This run uses the IHP SG13G2 PDK with a modified .lib file. The gates' delay, capacitance and power values were changed, so the results differ from those of the original IHP SG13G2. The other PDK files (.lef, .gds, wire RC) are unchanged.

$ cat config.mk
export PLATFORM = ihp-sg13g2
export DESIGN_NAME = rf_wb_arbiter
export DESIGN_NICKNAME = d
export VERILOG_FILES = /design/src/rtl/rf_wb_arbiter.sv
export SDC_FILE = /design/constraint.sdc
export NUM_CORES = 1
export LEC_CHECK = 0
export BUFFER_PORTS_ARGS = -buffer_cell sg13g2_buf_2
export CORE_ASPECT_RATIO = 0.5
export CORE_MARGIN = 24
export CORE_UTILIZATION = 48
export CTS_CLUSTER_SIZE = 4
export DETAILED_ROUTE_END_ITERATION = 12
export LIB_FILES = /design/modified/sg13g2_stdcell_typ_1p20V_25C.lib
export PLACE_DENSITY_LB_ADDON = 0.25
export SLEW_MARGIN = 20
export SYNTH_ARGS = -nofsm -noshare
export SYNTH_HDL_FRONTEND = slang
export SYNTH_SLANG_ARGS = --single-unit
$ cat constraint.sdc
create_clock -name clk -period 2.9 [get_ports clk]
set_clock_uncertainty 0.1 [all_clocks]
set_input_delay 0.58 -clock clk [delete_from_list [all_inputs] [get_ports clk]]
set_output_delay 0.58 -clock clk [all_outputs]
set_load 0.02 [all_outputs]
$ cat src/rtl/rf_wb_arbiter.sv
`default_nettype none
// ============================================================================
// Module   : rf_wb_arbiter
// Purpose  : Round-robin arbiter for the register-file write port. Writes to
//            r0 are consumed without asserting RegWrite. Defining
//            RF_WB_BYPASS_EN adds write-to-read forwarding on ports a and b.
// Revision : 1.0  initial release
// ============================================================================
module rf_wb_arbiter #(
    parameter int N = 3
) (
    input  logic            clk,
    input  logic            rst,
    input  logic            hold,
    input  logic [N-1:0]    req_valid,
    input  logic [5*N-1:0]  req_addr,
    input  logic [32*N-1:0] req_data,
    output logic [N-1:0]    req_ready,
    output logic            RegWrite,
    output logic [4:0]      rc,
    output logic [31:0]     dc
`ifdef RF_WB_BYPASS_EN
    ,
    input  logic [4:0]      ra,
    input  logic [4:0]      rb,
    input  logic [31:0]     da_rf,
    input  logic [31:0]     db_rf,
    output logic [31:0]     da,
    output logic [31:0]     db
`endif
);

    localparam int               PTR_W      = $clog2(N);
    localparam logic [PTR_W-1:0] C_PTR_LAST = PTR_W'(N - 1);

    logic [PTR_W-1:0] r_ptr;
    logic [PTR_W-1:0] w_ptr_next;
    logic [PTR_W-1:0] w_sel;
    logic [N-1:0]     w_grant;
    logic             w_accept;
    logic [4:0]       w_addr;
    logic [31:0]      w_data;

    // Scan requesters starting at r_ptr; the first valid one wins.
    always_comb begin
        int idx;
        idx      = 0;
        w_grant  = '0;
        w_sel    = '0;
        w_accept = 1'b0;
        if (!rst && !hold) begin
            for (int off = 0; off < N; off++) begin
                idx = int'(r_ptr) + off;
                if (idx >= N) begin
                    idx = idx - N;
                end
                if (!w_accept && req_valid[idx]) begin
                    w_grant[idx] = 1'b1;
                    w_sel        = PTR_W'(idx);
                    w_accept     = 1'b1;
                end
            end
        end
    end

    always_comb begin
        w_addr = '0;
        w_data = '0;
        for (int i = 0; i < N; i++) begin
            if (w_grant[i]) begin
                w_addr = req_addr[5*i +: 5];
                w_data = req_data[32*i +: 32];
            end
        end
    end

    assign w_ptr_next = (w_sel == C_PTR_LAST) ? '0 : w_sel + 1'b1;
    assign req_ready  = w_grant;

    always_ff @(posedge clk) begin
        if (rst) begin
            r_ptr    <= '0;
            RegWrite <= 1'b0;
            rc       <= '0;
            dc       <= '0;
        end else begin
            RegWrite <= w_accept && (w_addr != 5'd0);
            if (w_accept) begin
                r_ptr <= w_ptr_next;
                rc    <= w_addr;
                dc    <= w_data;
            end
        end
    end

`ifdef RF_WB_BYPASS_EN
    // r0 reads as zero regardless of what the register file returns.
    assign da = (ra == 5'd0) ? 32'd0 : ((RegWrite && rc == ra) ? dc : da_rf);
    assign db = (rb == 5'd0) ? 32'd0 : ((RegWrite && rc == rb) ? dc : db_rf);
`endif

endmodule
`default_nettype wire
$ cat ihp-sg13g2_excerpts/config.mk
# Excerpt of ihp-sg13g2/config.mk
# The design's config.mk overrides what is set with ?=.
export DONT_USE_CELLS += \
sg13g2_lgcp_1 \
sg13g2_sighold \
sg13g2_slgcp_1 \
sg13g2_dfrbp_2
export CORE_MARGIN ?= 17.5
export PLACE_DENSITY ?= 0.65
export MIN_ROUTING_LAYER    ?= Metal2
export MAX_ROUTING_LAYER    ?= Metal5
$ cat ihp-sg13g2_excerpts/tech.lef
# Excerpt of ihp-sg13g2/lef/sg13g2_tech.lef
LAYER Metal1
  TYPE ROUTING ;
  DIRECTION HORIZONTAL ;
  PITCH 0.42 ;
  WIDTH 0.16 ;
END Metal1
LAYER Metal2
  TYPE ROUTING ;
  DIRECTION VERTICAL ;
  PITCH 0.48 ;
  WIDTH 0.20 ;
END Metal2
LAYER Metal3
  TYPE ROUTING ;
  DIRECTION HORIZONTAL ;
  PITCH 0.42 ;
  WIDTH 0.20 ;
END Metal3
LAYER Metal4
  TYPE ROUTING ;
  DIRECTION VERTICAL ;
  PITCH 0.48 ;
  WIDTH 0.20 ;
END Metal4
LAYER Metal5
  TYPE ROUTING ;
  DIRECTION HORIZONTAL ;
  PITCH 0.42 ;
  WIDTH 0.20 ;
END Metal5
# Excerpt of ihp-sg13g2/lef/sg13g2_stdcell.lef
SITE CoreSite
  CLASS CORE ;
  SIZE 0.48 BY 3.78 ;
END CoreSite
$ cat ihp-sg13g2_excerpts/setRC.tcl
# Excerpt of ihp-sg13g2/setRC.tcl
# kohm/um and pF/um, for estimates until the routed wires are extracted.
set_layer_rc -layer Metal2 -resistance 2.53519E-03 -capacitance 1.69121E-04
set_layer_rc -layer Metal3 -resistance 1.54329E-03 -capacitance 1.82832E-04
set_layer_rc -layer Metal4 -resistance 6.31424E-04 -capacitance 1.66454E-04
set_layer_rc -layer Metal5 -resistance 6.84051E-04 -capacitance 8.57431E-05
set_wire_rc -signal -resistance 2.07259E-03 -capacitance 1.73072E-04
set_wire_rc -clock -resistance 2.48603E-03 -capacitance 1.44812E-04
$ cat ihp-sg13g2_excerpts/modified/cells.lib
/* Modified .lib (not the original IHP SG13G2 values) */
/* Excerpt of the modified library that the flow read. Cells: for some kinds of gate, the type with
   the most instances after synthesis of the first run. Some cells of the worst setup path after
   synthesis of the first run are included. Delay tables are given for some arcs of that path, cut
   to the rows and columns near its slews and loads. Where several tables fit an arc's edges, the
   slowest sets its delay; tables that set no delay on this path are left out. The other tables are
   samples, cut to their first index points. Other cells, attributes and tables are omitted. */
/* /design/modified/sg13g2_stdcell_typ_1p20V_25C.lib (modified) */
library (sg13g2_stdcell_typ_1p20V_25C) {
  delay_model : table_lookup;
  capacitive_load_unit (1,pf);
  leakage_power_unit : "1pW";
  time_unit : "1ns";
  voltage_unit : "1V";
  nom_voltage : 1.2;
  power_lut_template (POWER_7x7ds1) {
    variable_1 : input_transition_time;
    variable_2 : total_output_net_capacitance;
  }
  lu_table_template (TIMING_DELAY_7x7ds1) {
    variable_1 : input_net_transition;
    variable_2 : total_output_net_capacitance;
  }
  power_lut_template (passive_POWER_7x1ds1) {
    variable_1 : input_transition_time;
  }
  cell (sg13g2_a221oi_1) {
    area : 14.5152;
    cell_leakage_power : 113.656;
    pin (Y) {
      direction : "output";
      function : "!((A1*A2)+(B1*B2)+C1)";
      max_capacitance : 0.3;
      timing () {
        related_pin : "B1";
        timing_sense : negative_unate;
        timing_type : combinational;
        when : "(A1 * !A2 * B2 * !C1)";
        cell_rise (TIMING_DELAY_7x7ds1) {
          index_1 ("0.0186, 0.0966, 0.174");
          index_2 ("0.001, 0.0234, 0.039");
          values ( \
            "0.126929, 0.393989, 0.576937", \
            "0.1624, 0.433514, 0.617256", \
            "0.188309, 0.46805, 0.652253" \
          );
        }
      }
      internal_power () {
        related_pin : "C1";
        rise_power (POWER_7x7ds1) {
          index_1 ("0.0186, 0.0966");
          index_2 ("0.001, 0.0234, 0.039");
          values ( \
            "0.00417348, 0.0045234, 0.00452456", \
            "0.00401302, 0.00425577, 0.0042945" \
          );
        }
      }
    }
    pin (A1) {
      direction : "input";
      capacitance : 0.00264023;
    }
    pin (A2) {
      direction : "input";
      capacitance : 0.0026722;
    }
    pin (B1) {
      direction : "input";
      capacitance : 0.00260283;
    }
    pin (B2) {
      direction : "input";
      capacitance : 0.00268833;
    }
    pin (C1) {
      direction : "input";
      capacitance : 0.00254175;
    }
  }
  cell (sg13g2_and2_1) {
    area : 9.072;
    cell_leakage_power : 104.584;
    pin (X) {
      direction : "output";
      function : "(A*B)";
      max_capacitance : 0.3;
      timing () {
        related_pin : "B";
        timing_sense : positive_unate;
        timing_type : combinational;
        cell_rise (TIMING_DELAY_7x7ds1) {
          index_1 ("0.0966, 0.174, 0.3294");
          index_2 ("0.001, 0.0234");
          values ( \
            "0.0926216, 0.155987", \
            "0.111803, 0.176258", \
            "0.13947, 0.206222" \
          );
        }
      }
    }
    pin (A) {
      direction : "input";
      capacitance : 0.00333075;
    }
    pin (B) {
      direction : "input";
      capacitance : 0.00332232;
    }
  }
  cell (sg13g2_buf_1) {
    area : 7.2576;
    cell_leakage_power : 87.1504;
    pin (X) {
      direction : "output";
      function : "A";
      max_capacitance : 0.3;
      timing () {
        related_pin : "A";
        timing_sense : positive_unate;
        timing_type : combinational;
        cell_rise (TIMING_DELAY_7x7ds1) {
          index_1 ("0.0186, 0.0966, 0.174");
          index_2 ("0.001, 0.0234, 0.039, 0.0648");
          values ( \
            "0.0427428, 0.0991709, 0.136646, 0.198504", \
            "0.0713579, 0.128336, 0.165872, 0.227633", \
            "0.0892577, 0.14687, 0.184335, 0.2462" \
          );
        }
      }
    }
    pin (A) {
      direction : "input";
      capacitance : 0.00217285;
    }
  }
  cell (sg13g2_buf_2) {
    area : 9.072;
    pin (X) {
      direction : "output";
      function : "A";
      max_capacitance : 0.6;
      timing () {
        related_pin : "A";
        timing_sense : positive_unate;
        timing_type : combinational;
        cell_rise (TIMING_DELAY_7x7ds1) {
          index_1 ("0.0186, 0.0966, 0.174");
          index_2 ("0.001, 0.0468, 0.078");
          values ( \
            "0.0482187, 0.108534, 0.146172", \
            "0.0804172, 0.141662, 0.179258", \
            "0.10125, 0.163769, 0.201423" \
          );
        }
      }
    }
    pin (A) {
      direction : "input";
      capacitance : 0.00251449;
    }
  }
  cell (sg13g2_dfrbpq_1) {
    area : 48.9888;
    cell_leakage_power : 484.99;
    pin (Q) {
      direction : "output";
      function : "IQ";
      max_capacitance : 0.3;
      timing () {
        related_pin : "CLK";
        timing_sense : non_unate;
        timing_type : rising_edge;
        cell_rise (TIMING_DELAY_7x7ds1) {
          index_1 ("0.0186, 0.0966, 0.174");
          index_2 ("0.001, 0.0234");
          values ( \
            "0.176633, 0.250358", \
            "0.219088, 0.293463", \
            "0.248094, 0.322332" \
          );
        }
      }
    }
    pin (CLK) {
      direction : "input";
      capacitance : 0.00351749;
      internal_power () {
        rise_power (passive_POWER_7x1ds1) {
          index_1 ("0.0186, 0.0966");
          values ( \
            "0.0203261, 0.0196153" \
          );
        }
      }
    }
    pin (D) {
      direction : "input";
      capacitance : 0.00180292;
    }
    pin (RESET_B) {
      direction : "input";
      capacitance : 0.00646006;
    }
    ff (IQ,IQN) {
      clear : "RESET_B'";
      clocked_on : "CLK";
      next_state : "D";
    }
  }
  cell (sg13g2_inv_1) {
    area : 5.4432;
    cell_leakage_power : 57.3329;
    pin (Y) {
      direction : "output";
      function : "!(A)";
      max_capacitance : 0.3;
      timing () {
        related_pin : "A";
        timing_sense : negative_unate;
        timing_type : combinational;
        cell_rise (TIMING_DELAY_7x7ds1) {
          index_1 ("0.0186, 0.0966, 0.174");
          index_2 ("0.001, 0.0234");
          values ( \
            "0.0172743, 0.0713134", \
            "0.0334601, 0.106998", \
            "0.0415458, 0.135265" \
          );
        }
      }
    }
    pin (A) {
      direction : "input";
      capacitance : 0.00335492;
    }
  }
  cell (sg13g2_nand3b_1) {
    area : 12.7008;
    cell_leakage_power : 122.417;
    pin (Y) {
      direction : "output";
      function : "!(!A_N*B*C)";
      max_capacitance : 0.3;
      timing () {
        related_pin : "A_N";
        timing_sense : positive_unate;
        timing_type : combinational;
        cell_rise (TIMING_DELAY_7x7ds1) {
          index_1 ("0.0186, 0.0966, 0.174");
          index_2 ("0.001, 0.0234, 0.039");
          values ( \
            "0.08346, 0.18164, 0.247505", \
            "0.134287, 0.233429, 0.299516", \
            "0.166566, 0.26638, 0.332555" \
          );
        }
      }
      internal_power () {
        related_pin : "C";
        rise_power (POWER_7x7ds1) {
          index_1 ("0.0186, 0.0966");
          index_2 ("0.001, 0.0234");
          values ( \
            "0.00451992, 0.00455137", \
            "0.00414208, 0.00435944" \
          );
        }
      }
    }
    pin (A_N) {
      direction : "input";
      capacitance : 0.00206698;
    }
    pin (B) {
      direction : "input";
      capacitance : 0.00276497;
    }
    pin (C) {
      direction : "input";
      capacitance : 0.00278055;
    }
  }
  cell (sg13g2_nor2b_1) {
    area : 9.072;
    cell_leakage_power : 168.033;
    pin (Y) {
      direction : "output";
      function : "!(A+!B_N)";
      max_capacitance : 0.3;
      timing () {
        related_pin : "A";
        timing_sense : negative_unate;
        timing_type : combinational;
        cell_rise (TIMING_DELAY_7x7ds1) {
          index_1 ("0.0186, 0.0966");
          index_2 ("0.001, 0.0234");
          values ( \
            "0.0314366, 0.149598", \
            "0.0518461, 0.18099" \
          );
        }
      }
    }
    pin (A) {
      direction : "input";
      capacitance : 0.00318659;
    }
    pin (B_N) {
      direction : "input";
      capacitance : 0.00246986;
    }
  }
  cell (sg13g2_o21ai_1) {
    area : 9.072;
    cell_leakage_power : 89.9144;
    pin (Y) {
      direction : "output";
      function : "!((A1+A2)*B1)";
      max_capacitance : 0.3;
      timing () {
        related_pin : "A1";
        timing_sense : negative_unate;
        timing_type : combinational;
        cell_rise (TIMING_DELAY_7x7ds1) {
          index_1 ("0.0186, 0.0966");
          index_2 ("0.001, 0.0234");
          values ( \
            "0.070852, 0.237045", \
            "0.101069, 0.271394" \
          );
        }
      }
    }
    pin (A1) {
      direction : "input";
      capacitance : 0.00455159;
    }
    pin (A2) {
      direction : "input";
      capacitance : 0.00450981;
    }
    pin (B1) {
      direction : "input";
      capacitance : 0.004333;
    }
  }
  cell (sg13g2_or2_1) {
    area : 9.072;
    cell_leakage_power : 83.8734;
    pin (X) {
      direction : "output";
      function : "(A+B)";
      max_capacitance : 0.3;
      timing () {
        related_pin : "A";
        timing_sense : positive_unate;
        timing_type : combinational;
        cell_fall (TIMING_DELAY_7x7ds1) {
          index_1 ("0.0186, 0.0966");
          index_2 ("0.001, 0.0234");
          values ( \
            "0.0806736, 0.136917", \
            "0.106217, 0.163175" \
          );
        }
      }
    }
    pin (A) {
      direction : "input";
      capacitance : 0.00249344;
    }
    pin (B) {
      direction : "input";
      capacitance : 0.00232009;
    }
  }
  cell (sg13g2_tiehi) {
    area : 7.2576;
    cell_leakage_power : 52.2595;
    pin (L_HI) {
      direction : "output";
      function : "1";
    }
  }
}
Results with the modified .lib:
-- Word level (Yosys, flattened, before mapping)
Index checks and enable logic that the tools add are counted.
- $add $sub $neg: 6
- multipliers: 0
- div/mod/pow operators: 0
- $lt $le $gt $ge: 9
- equality and inequality tests: 1
- shift operators: 0
- muxes and demuxes: 44
- bitwise logic cells: 2
- reduce and logical (&&, ||, !) cells: 12
- operator list (kind ; number):
    $mux W32 ; 9
    $ge A32 B1 Y1 const B ; 3
    $lt A32 B4 Y1 const B ; 3
    $mux W3 ; 6
    $mux W1 ; 15
    $mux W5 ; 3
    $mux W2 ; 5
    $sub A3 B2 Y4 const B ; 2
    $logic_and A1 B1 Y1 ; 7
    $bmux W1 S2 ; 3
    $demux W1 S2 ; 3
    $ge A3 B2 Y1 const B ; 2
    $or A3 B3 Y3 ; 2
    $reduce_bool A5 Y1 ; 1
    $logic_not A1 Y1 ; 4
    $add A2 B1 Y3 const B ; 1
    $add A2 B2 Y3 const B ; 1
    $sub A2 B2 Y3 const B ; 1
    $add A2 B1 Y2 const B ; 1
    $eq A2 B2 Y1 const B ; 1
    $ge A2 B2 Y1 const B ; 1
- bits in registers: 40
- latch bits: 0
- memory bits (writable): 0
- memory bits (read-only): 0
- input bits: 117
- output and inout port bits: 41
- word-level logic and storage cells: 78
- memories kept: 0

-- Depth between registers and ports, before layout
Gate-level depths: netlist of the first run.
- word-level depth: 21
- gate-level depth with buffers: 7
- gate-level depth less buffers: 6

-- Worst setup path before layout of the first run
Ideal clock, no wire load.
- kind: in2out
- from: input port req_valid[2]
- to: output port req_ready[0]
- data arrival time: 1.309 ns
- required time: 2.220 ns
- path slack: 0.911 ns
- stages on the path: 5
- buffers on the path: 2
- path through: or2_1 > a221oi_1 > and2_1 > buf_1 > buf_2
- cells in the longest elaborated chain, start to end: 13
- elaborated cells on any way between the ends: 25
- classes of those cells: mux (19); bitwise (2); reduce/logical (4)
- RTL lines (item ; RTL line ; source):
    from (decl) ; 15 ; input logic [N-1:0] req_valid,
    $bmux W1 S2 ; 57 ; if (!w_accept && req_valid[idx]) begin
    $mux W1 (not written as such) (2 in series) ; 57 ;
    $mux W1 ; 57 ;
    $mux W1 ; 51 ; if (!rst && !hold) begin
    $logic_not A1 Y1 ; 57 ;
    $logic_and A1 B1 Y1 ; 57 ;
    $mux W1 ; 57 ;
    $mux W1 ; 51 ;
    $logic_not A1 Y1 ; 57 ;
    $logic_and A1 B1 Y1 ; 57 ;
    $mux W3 (*) ; 57 ;
    $mux W3 (*) ; 51 ;
    to (decl) ; 18 ; output logic [N-1:0] req_ready,
Mark *: on every way between the ends. The rest lies on a longest branch, timed or not. The select of a mux whose other input is x is not followed.

-- Worst setup path after layout of the first run
- from: input port req_valid[0]
- to: output port req_ready[2]
Same word-level chain as after synthesis.

-- The excerpt's cells in the synthesized netlist of the first run
- cells by type (library cell ; number ; area of all instances (µm²)):
    dfrbpq_1 ; 40 ; 1959.6
    o21ai_1 ; 36 ; 326.6
    and2_1 ; 35 ; 317.5
    a221oi_1 ; 34 ; 493.5
    nand3b_1 ; 30 ; 381.0
    buf_1 ; 20 ; 145.2
    inv_1 ; 9 ; 49.0
    buf_2 ; 3 ; 27.2
    nor2b_1 ; 3 ; 27.2
    or2_1 ; 1 ; 9.1
    tiehi ; 1 ; 7.3
    other types (9) ; 28 ; 264.6
    all cells ; 240 ; 4007.7

-- Slew, load and delay along the worst setup path after synthesis of the first run
Ideal clock, no wire load.
- kind: in2out
- arrival at the input port: 0.5800 ns
- arc by arc (library cell ; timing arc ; edges ; input transition (ns) ; fanout ; load capacitance (pF) ; arc delay (ns)):
    or2_1 ; A->X ; fall->fall ; 0.0000 ; 2 ; 0.0069 ; 0.0893
    a221oi_1 ; B1->Y ; fall->rise ; 0.0338 ; 4 ; 0.0119 ; 0.2638
    and2_1 ; B->X ; rise->rise ; 0.2867 ; 1 ; 0.0022 ; 0.1354
    buf_1 ; A->X ; rise->rise ; 0.0280 ; 9 ; 0.0240 ; 0.1040
    buf_2 ; A->X ; rise->rise ; 0.0911 ; 10 ; 0.0447 ; 0.1365
- data arrival time: 1.3090 ns
- required time: 2.2200 ns
- path slack: 0.9110 ns

Results with the modified .lib:
==> summary.txt, run 1 <==
Run status
  • Run status: complete, no violations

Synthesis
  • Mean Syn Cell Area: around 17 µm²
  • Area contributors post-synth: dfrbpq_1 (49%), a221oi_1 (12%), nand3b_1 (9.5%)
  • Yosys cell types: 20
  • Area leader, netlist: dfrbpq_1
  • Compound-Gate Fraction of Synth Area: 0.237
  • Simple-gate portion of the synthesized area: 0.217
  • Yosys warns: 1
  • Post-synth top area share: 0.489
  • Mux cell area share after synthesis: 0
  • Mapped Area: approximately 0.004 mm²
  • Register area share after synthesis: 0.489
  • Flops & latches, synth: 40
  • XOR/XNOR share of the synthesized area: 0
  • Post-Syn Instances: 240
  • Main combinational cell family by area after synthesis: compound AO/OA/AOI/OAI gates

Power and ir drop
  • Total power: ~0.0020 W
  • Worst vdd ir: roughly 6.3 mV
  • P_leak: between 100 and 150 nW
  • P per Cell Area: 332 mW/mm²

Setup path
  • Critical path type: input pin to primary output
  • Critical Path AT: 1.52 ns
  • Crit end category: primary output
  • CP startpoint: req_valid[0]
  • Req. time, crit path: around 2.2 ns
  • Setup crit start kind: input pin
  • Critical path peak fanout: 8
  • R2r startpoint: r_ptr[1]

Die
  • Initial Utilization: 0.513
  • Chip height: ~110 µm
  • Row count: 16
  • Total die area: 0.0200 mm²
  • Die W: about 180 µm
  • Io pins: about 160
  • Total core area: between 0.007 and 0.008 mm²
  • Tap Count: 0

Finish
  • Diode count: 0
  • Layout Utilization: 0.753
  • Design Area, Final: a little under 0.006 mm²
  • Share of layout cells above drive strength 1: 0.371
  • P&R area growth vs syn: 46.6%
  • Nets@finish: between 500 and 600

Clock tree
  • Gates resized, CTS repair: 0
  • Clk buf depth: 2
  • H-tree levels: 3
  • CTS Buf Count: 9
  • CTS clk-pin slew, worst paths: roughly 0.040 ns
  • Clock tree root driver cell: buf_4
  • # clock sinks: 40
  • Post-CTS Hold Buffers: 0
  • CTS tree: done
  • Worst-skew pair later-pin latency: 0.19 ns
  • # Post-CTS Setup Buffers: 0

Drt
  • Routed wire length: ~13000 µm
  • Starting DRT DRC Count: approximately 190
  • Via count: 2455
  • Vias per cell: roughly 5.5
  • Pre-antenna DRT Iters: 4
  • DR DRC count: 0
  • Wire per inst: ~29 µm
  • Antenna-violating nets left: 0

Timing
  • FMAX: around 450 MHz
  • Minimum clock period: 2.20 ns
  • Final Max Tran Viols: 0
  • Total Negative Setup Slacks: 0 ns
  • Endpoints failing setup: 0
  • Relative max-transition margin: 0.853
  • Final period util: 0.760
  • Worst-margin pin slew: 0.367 ns
  • Max-fanout violation count: 0
  • RSZ-0062 raised after global routing: false
  • Hold Fails Final Rpt: 0

GRT
  • Initial antenna violation count: 0
  • Largest net degree at the start of global routing: 9
  • GRT Util Overall: 0.0851
  • First-pass GRT wire length: between 15000 and 20000 µm
  • Vias in the first global route: 2465
  • Grt ovf: 0

Placement
  • Routability cong.: about 0.6
  • Placed Area: roughly 0.0057 mm²
  • Port bufs: 157
  • DPL Wire Length: ~11000 µm

Worst hold path
  • Hold_sp: dc[3]
  • Class of the tightest hold or removal check: flop to flop

Run
  • Max Cap Violations: 0
## report_power, final
| part | internal, W | total, W | switching [W] |
|---|---|---|---|
| Clock | 0.000134 | 0.000271 | 0.000137 |
| Sequential | 0.00145 | 0.00146 | 0.0000106 |
| Combinational | 0.000120 | 0.000223 | 0.000103 |
| Total | 0.00170 | 0.00195 | 0.000251 |
## kinds of logic after synthesis
group,after synthesis
and+or+nand+nor,85
DFF,40
buffers and inverters,32
other,1
AOI/OAI and AO/OA,82
## area by class of cell
class / count / area (µm²)
repair buffers: 185 / 1630
fillers: 358 / 1930
inverters: 9 / 49.0
clock buffers: 9 / 131
multi-input cells: 167 / 1820
flip-flops and latches: 40 / 1960
tie cells: 40 / 290
## path summary, 6_finish.rpt
check	to	slack (ns)	cells past startpoint
worst max-delay path	req_ready[2]	0.70	6
worst min-delay path	dc[3]	0.27	2
worst max register to register	RegWrite	0.97	7
worst min register to register	dc[3]	0.27	2
## worst max-delay path: stages
cell and delay, ns:
buf_2 0.07, a21oi_1 0.14, o21ai_1 0.21, nor3_2 0.23, buf_1 0.18, buf_2 0.12
## layout by cell type, fill, tap and decap left out
cell type  netlist  routed
buf_2            3     157
dfrbpq_1        40      40
tiehi            1      40
o21ai_1         36      36
and2_1          35      35
a221oi_1        34      34
nand3b_1        30      30
buf_1           20      28
inv_1            9       9
nand2_1          9       9
buf_4            0       9
a22oi_1          8       8
nor2b_1          3       3
a21o_1           2       2
nor2_1           2       2
a21oi_1          2       2
nand3_1          2       2
or2_1            1       1
nand2b_1         1       1
nor3_2           1       1
nand4_1          1       1
## cells in the mapped netlist
library cell	count
buf_2	3
nand4_1	1
nand3b_1	30
a221oi_1	34
nor3_2	1
nand2b_1	1
and2_1	35
nor2b_1	3
nand3_1	2
or2_1	1
a21o_1	2
buf_1	20
nor2_1	2
tiehi	1
dfrbpq_1	40
nand2_1	9
o21ai_1	36
a21oi_1	2
inv_1	9
a22oi_1	8
## sequential cells by signal, indices dropped and copies added, names as in the netlist
register / flops
r_ptr: 2
RegWrite: 1
rc: 5
dc: 32
## per-stage QoR
| stage | std cells | hold slack (ns) | setup slack (ns) |
|---|---|---|---|
| floorplan | 279 | 0.274 | 0.911 |
| global placement | 441 | 0.253 | 0.724 |
| detailed placement | 441 | 0.258 | 0.629 |
| CTS | 450 | 0.271 | 0.716 |
| global route | 450 | 0.296 | 0.606 |
| finish | 450 | 0.269 | 0.695 |
## metal layers
| layer | wire length (µm) | global-route usage | up-vias |
|---|---|---|---|
| Metal2 | 7430 | 0.238 | 1067 |
| Metal4 | 423 | 0 | 0 |
| Metal5 | 0 | 0 | - |
| Metal3 | 5070 | 0.118 | 84 |
| Metal1 | - | - | 1304 |
(Power assumes the default switching activity.)
==> run 2, diff against run 1 <==
--- a/config.mk
+++ b/config.mk
@@ -8,7 +8,7 @@
 export BUFFER_PORTS_ARGS = -buffer_cell sg13g2_buf_2
 export CORE_ASPECT_RATIO = 0.5
 export CORE_MARGIN = 24
-export CORE_UTILIZATION = 48
+export CORE_UTILIZATION = 40
 export CTS_CLUSTER_SIZE = 4
 export DETAILED_ROUTE_END_ITERATION = 12
 export LIB_FILES = /design/modified/sg13g2_stdcell_typ_1p20V_25C.lib
==> constraint.sdc (replaced) <==
create_clock -name clk -period 1.8 [get_ports clk]
set_clock_uncertainty 0.1 [all_clocks]
set_input_delay 0.36 -clock clk [delete_from_list [all_inputs] [get_ports clk]]
set_output_delay 0.36 -clock clk [all_outputs]
set_load 0.02 [all_outputs]
Results with the modified .lib:
==> summary.txt, run 2 (same netlist as run 1, synthesis figures left out) <==
Clock tree
  • Clk buf depth: 2 (unchanged)
  • Worst-skew pair later-pin latency: 0.14 ns (-0.05 ns)
  • Clock tree root driver cell: buf_8
  • Post-CTS Hold Buffers: 0 (unchanged)
  • H-tree levels: 3 (unchanged)
  • CTS tree: done
  • CTS Buf Count: 9 (unchanged)
  • CTS clk-pin slew, worst paths: 0.02 ns (-0.02 ns)
  • # clock sinks: 40 (unchanged)

Die
  • Total core area: 0.00960 mm² (+23%)
  • Io pins: 158 (unchanged)
  • Initial Utilization: 0.417 (-0.0958)
  • Chip height: 119 µm (+5.5%)
  • Die W: 190 µm (+7.0%)
  • Tap Count: 0 (unchanged)
  • Total die area: 0.0225 mm² (+13%)
  • Row count: 18 (+2)

Timing
  • Final WS setup: 0.116 ns (-0.579 ns)
  • Endpoints failing setup: 0 (unchanged)
  • RSZ-0062 raised after global routing: false
  • Relative max-transition margin: 0.885 (+0.0316)
  • Final period util: 0.935
  • Minimum clock period: between 1.5 and 2 ns
  • Total Negative Setup Slacks: 0 ns (unchanged)
  • Final Max Tran Viols: 0 (unchanged)
  • Worst-margin pin slew: 0.288 ns (-0.0791 ns)
  • Max-fanout violation count: 0 (unchanged)
  • Hold Fails Final Rpt: 0 (unchanged)
  • FMAX: around 590 MHz

Power and ir drop
  • P_leak: 226 nW (+61%)
  • P per Cell Area: 564 mW/mm² (+70%)
  • Worst vdd ir: 11.9 mV (+90%)

GRT
  • First-pass GRT wire length: 18300 µm (-0.12%)
  • GRT Metal2 Usage: 0.206 (-0.0320)
  • Vias in the first global route: 2526 (+2.5%)
  • Global-route layer with the greatest usage: Metal2
  • Grt ovf: 0 (unchanged)
  • GR Util Metal4: 0 (unchanged)
  • GRT Util Overall: 0.0732 (-0.0119)
  • GR Layer Usage Metal3: 0.101 (-0.0172)
  • Initial antenna violation count: 0 (unchanged)
  • Largest net degree at the start of global routing: 9 (unchanged)

Setup path
  • Critical path peak fanout: 8 (unchanged)
  • Crit end category: primary output
  • Critical Path AT: 1.22 ns (-0.30 ns)
  • Setup crit start kind: flop
  • Critical path type: flop to primary output
  • Req. time, crit path: 1.34 ns (-0.88 ns)

Drt
  • Wire per inst: 27.2 µm (-5.2%)
  • DR DRC count: 0 (unchanged)
  • Starting DRT DRC Count: 134 (-28%)
  • Via count: 2431 (-0.98%)
  • Vias per cell: 5.28 (-3.1%)
  • Antenna-violating nets left: 0 (unchanged)
  • Pre-antenna DRT Iters: 4 (unchanged)
  • Routed wire length: 12500 µm (-3.1%)

Finish
  • P&R area growth vs syn: 50.7%
  • Fillcell total: 523 (+46%)
  • Register Area: 0.00196 mm² (unchanged)
  • Max FFs per register: 32 (unchanged)
  • Diode count: 0 (unchanged)
  • Nets@finish: 579 (+1.8%)
  • Biggest regs: dc: 32 flops, rc: 5 flops, r_ptr: 2 flops
  • Most common cell after layout, fill and taps aside: buf_2
  • Multi-input logic area: 0.00182 mm² (unchanged)
  • Most frequent cells in the layout: buf_2 (162), dfrbpq_1 (40), tiehi (40)
  • Share of layout cells above drive strength 1: 0.374 (+0.00280)
  • Most flops, register: dc

Placement
  • Worst slack, placed: 0.0294 ns (-0.599 ns)
  • DPL Wire Length: 10900 µm (-3.4%)
  • Routability cong.: 0.584 (-2.4%)
  • Port bufs: 157 (unchanged)

Run
  • Max Cap Violations: 0 (unchanged)

Run status
  • Run status: complete, no violations

Worst hold path
  • Class of the tightest hold or removal check: flop to flop
-- run 2: changes by cell type in the layout (fill, tap and decap cells not counted), sizes merged --
cell / before / now
buf: 194 / 204
-- run 2: report_power, final --
group	internal (W)	switching [W]	total (W)
logic	0.000198	0.000166	0.000364
registers	0.00234	0.0000164	0.00236
clock network	0.000430	0.000251	0.000681
-- run 2: worst paths after layout --
kind,start,endpoint,slack [ns],depth (start not counted)
setup reg to reg,r_ptr[1],dc[27],0.18,9
setup / recovery,r_ptr[1],req_ready[2],0.12,7
hold / removal,dc[21],dc[21],0.27,2
hold reg to reg,dc[21],dc[21],0.27,2
-- run 2: critical path, cell delays in order (launching register included) --
cell,delay [ns]
dfrbpq_1,0.24
nand2b_1,0.16
a21oi_1,0.14
o21ai_1,0.10
buf_2,0.08
nor3_2,0.11
buf_2,0.14
buf_2,0.11
-- run 2: area by class of cell --
| class | instances | area share |
|---|---|---|
| inverter | 9 | 0.00811 |
| multi-input combinational | 167 | 0.301 |
| clock buffer | 9 | 0.0351 |
| tie | 40 | 0.0481 |
| timing repair buffer | 195 | 0.283 |
| sequential | 40 | 0.324 |
-- run 2: per-layer routing --
layer | part of all wire | wire length [µm]
Metal5 | 0 | 0
Metal4 | 0.012 | 149
Metal3 | 0.38 | 4710
Metal2 | 0.61 | 7660
-- run 2: stage by stage --
step / instance area (µm²) / total power (W) / util / hold slack [ns] / instances
6_report: 6040 / 0.00340 / 0.629 / 0.266 / 460
5_1_grt: 6040 / 0.00349 / 0.629 / 0.288 / 460
3_5_place_dp: 5820 / 0.00274 / 0.606 / 0.257 / 450
4_1_cts: 6030 / 0.00342 / 0.628 / 0.267 / 459
3_3_place_gp: 5820 / 0.00273 / 0.606 / 0.254 / 450
2_1_floorplan: 4290 / 0.00256 / - / 0.274 / 279
-- run 2: timing repair --
action	in CTS	in global routing
endpoints found under the setup margin	0	1
gates resized for setup	0	1
setup buffers	0	1
==> run 3, diff against run 2 <==
--- a/config.mk
+++ b/config.mk
@@ -5,10 +5,11 @@
 export SDC_FILE = /design/constraint.sdc
 export NUM_CORES = 1
 export LEC_CHECK = 0
+export ABC_AREA = 1
 export BUFFER_PORTS_ARGS = -buffer_cell sg13g2_buf_2
 export CORE_ASPECT_RATIO = 0.5
 export CORE_MARGIN = 24
-export CORE_UTILIZATION = 40
+export CORE_UTILIZATION = 43
 export CTS_CLUSTER_SIZE = 4
 export DETAILED_ROUTE_END_ITERATION = 12
 export LIB_FILES = /design/modified/sg13g2_stdcell_typ_1p20V_25C.lib
Results with the modified .lib:
==> summary.txt, run 3 <==
GRT
  • First-pass GRT wire length: 19800 µm (+8.2%)
  • Largest net degree at the start of global routing: 9 (unchanged)
  • Vias in the first global route: 2918 (+16%)
  • Grt ovf: 0 (unchanged)
  • Initial antenna violation count: 0 (unchanged)
  • GRT Util Overall: 0.0714 (-0.00187)

Timing
  • Relative max-transition margin: 0.935 (+0.0503)
  • Final WS setup: 0.111 ns (-0.00569 ns)
  • Hold Fails Final Rpt: 0 (unchanged)
  • FMAX: 592 MHz (-0.34%)
  • Worst-margin pin slew: 0.162 ns (-0.126 ns)
  • Max-fanout violation count: 0 (unchanged)
  • Endpoints failing setup: 0 (unchanged)
  • Final period util: 0.938 (+0.00316)
  • Minimum clock period: 1.69 ns (+0.00569 ns)
  • Total Negative Setup Slacks: 0 ns (unchanged)
  • Final Max Tran Viols: 0 (unchanged)

Drt
  • Via count: 2791 (+15%)
  • Pre-antenna DRT Iters: 4 (unchanged)
  • Wire per inst: 23.2 µm (-15%)
  • Starting DRT DRC Count: 172 (+28%)
  • DR DRC count: 0 (unchanged)
  • Routed wire length: 13600 µm (+8.4%)
  • Vias per cell: 4.76 (-9.9%)
  • Antenna-violating nets left: 0 (unchanged)

Setup path
  • Critical path peak fanout: 7 (-1)
  • Critical Path AT: 1.23 ns (about the same)
  • Req. time, crit path: 1.34 ns (about the same)
  • Crit end category: primary output
  • Critical path type: flop to primary output
  • Setup crit start kind: flop
  • Setup slack, reg-to-reg: 0.20 ns (+0.02 ns)

Clock tree
  • CTS clk-pin slew, worst paths: 0.02 ns (about the same)
  • # clock sinks: 40 (unchanged)
  • Clk buf depth: 2 (unchanged)
  • H-tree levels: 3 (unchanged)
  • CTS Buf Count: 9 (unchanged)
  • CTS tree: done
  • Clock tree root driver cell: buf_8
  • Post-CTS Hold Buffers: 0 (unchanged)
  • Worst-skew pair later-pin latency: 0.14 ns (about the same)

Synthesis
  • Post-synth top area share: 0.394 (-0.0953)
  • Mapped Area: 0.00498 mm² (+24%)
  • Area leader, netlist: dfrbpq_1
  • Area contributors post-synth: dfrbpq_1 (39%), a21oi_1 (10%), nor2b_1 (7.7%)
  • Mean Syn Cell Area: 13.8 µm² (-17%)
  • Yosys cell types: 22 (+10%)
  • Dominant cell by count in the synthesized netlist: inv_1
  • Register area share after synthesis: 0.394 (-0.0953)
  • Synth cell count leaders: inv_1 (68), a21oi_1 (55), nor2b_1 (42)
  • Post-Syn Instances: 360 (+50%)
  • Flops & latches, synth: 40 (unchanged)
  • Post-synth top flop: dfrbpq_1
  • Yosys warns: 1 (unchanged)

Finish
  • Layout Utilization: 0.637 (+0.00783)
  • Nets@finish: 705 (+22%)
  • Most flops, register: dc
  • Most frequent cells in the layout: buf_2 (167), inv_1 (68), a21oi_1 (55)
  • Most common cell after layout, fill and taps aside: buf_2
  • P&R area growth vs syn: 39.8%
  • Diode count: 0 (unchanged)
  • Share of layout cells above drive strength 1: 0.408 (+0.0339)
  • Biggest regs: dc: 32 flops, rc: 5 flops, r_ptr: 2 flops
  • Max FFs per register: 32 (unchanged)

Die
  • Io pins: 158 (unchanged)
  • Die W: 200 µm (+5.6%)
  • Total die area: 0.0248 mm² (+10%)
  • Initial Utilization: 0.456 (+0.0382)
  • Row count: 19 (+1)
  • Tap Count: 0 (unchanged)
  • Chip height: 124 µm (+4.5%)
  • Total core area: 0.0109 mm² (+14%)

Worst hold path
  • Class of the tightest hold or removal check: flop to flop

Placement
  • DPL Wire Length: 11600 µm (+6.9%)
  • Worst slack, placed: 0.0552 ns (+0.0258 ns)
  • Routability cong.: 0.581 (-0.56%)
  • Port bufs: 157 (unchanged)

Power and ir drop
  • P per Cell Area: 509 mW/mm² (-9.7%)
  • Worst vdd ir: 12.2 mV (+2.5%)
  • P_leak: 253 nW (+12%)

Run
  • Max Cap Violations: 0 (unchanged)

Run status
  • Run status: complete, no violations
run 3: repair_timing:
| action | in CTS | in global routing |
|---|---|---|
| setup buffers | 0 | 8 |
| endpoints found under the setup margin | 0 | 4 |
| resized for setup | 0 | 2 |
run 3: critical path, stage by stage, from the launching register on:
cell	delay [ns]
dfrbpq_2	0.25
buf_1	0.09
nor3_2	0.04
nor2_1	0.09
nand2_2	0.16
nor4_2	0.12
nor2b_2	0.07
nor2_2	0.05
buf_2	0.12
buf_2	0.11
run 3: area by class of cell:
type	count	area (µm²)
Clock buffer	9	212
Fill cell	644	3970
Inverter	79	464
Multi-Input combinational cell	219	2270
Sequential cell	40	1960
Tie cell	40	290
Timing Repair Buffer	199	1760
run 3: final timing paths:
check | startpoint | end | cells past startpoint
setup / recovery | r_ptr[1] | req_ready[2] | 9
setup reg to reg | r_ptr[1] | dc[24] | 11
hold / removal | rc[2] | rc[2] | 2
hold reg to reg | rc[2] | rc[2] | 2
run 3: per-layer routing:
layer | wire [µm] | track usage
Metal4 | 163 | 0
Metal3 | 5570 | 0.108
Metal2 | 7840 | 0.185
Metal5 | 0 | 0
run 3: per-stage QoR:
step	cells	power (W)	hold slack, ns	instance area, µm²
CTS	578	0.00355	0.258	6900
finish	586	0.00354	0.259	6960
detailed placement	569	0.00287	0.250	6690
global placement	569	0.00287	0.250	6690
global route	586	0.00365	0.273	6960
floorplan	399	0.00269	0.306	5260
run 3: cell families after synthesis:
group           count (synthesis)  share of synthesized area
simple gates                  121                      0.246
buf+inv                       100                      0.150
compound gates                 98                      0.209
flops                          40                      0.394
other cells                     1                    0.00146
run 3: power by group:
| part | switching (W) | total [W] | internal (W) |
|---|---|---|---|
| Clock | 0.000246 | 0.000677 | 0.000430 |
| Combinational | 0.000232 | 0.000477 | 0.000245 |
| Sequential | 0.0000194 | 0.00239 | 0.00237 |
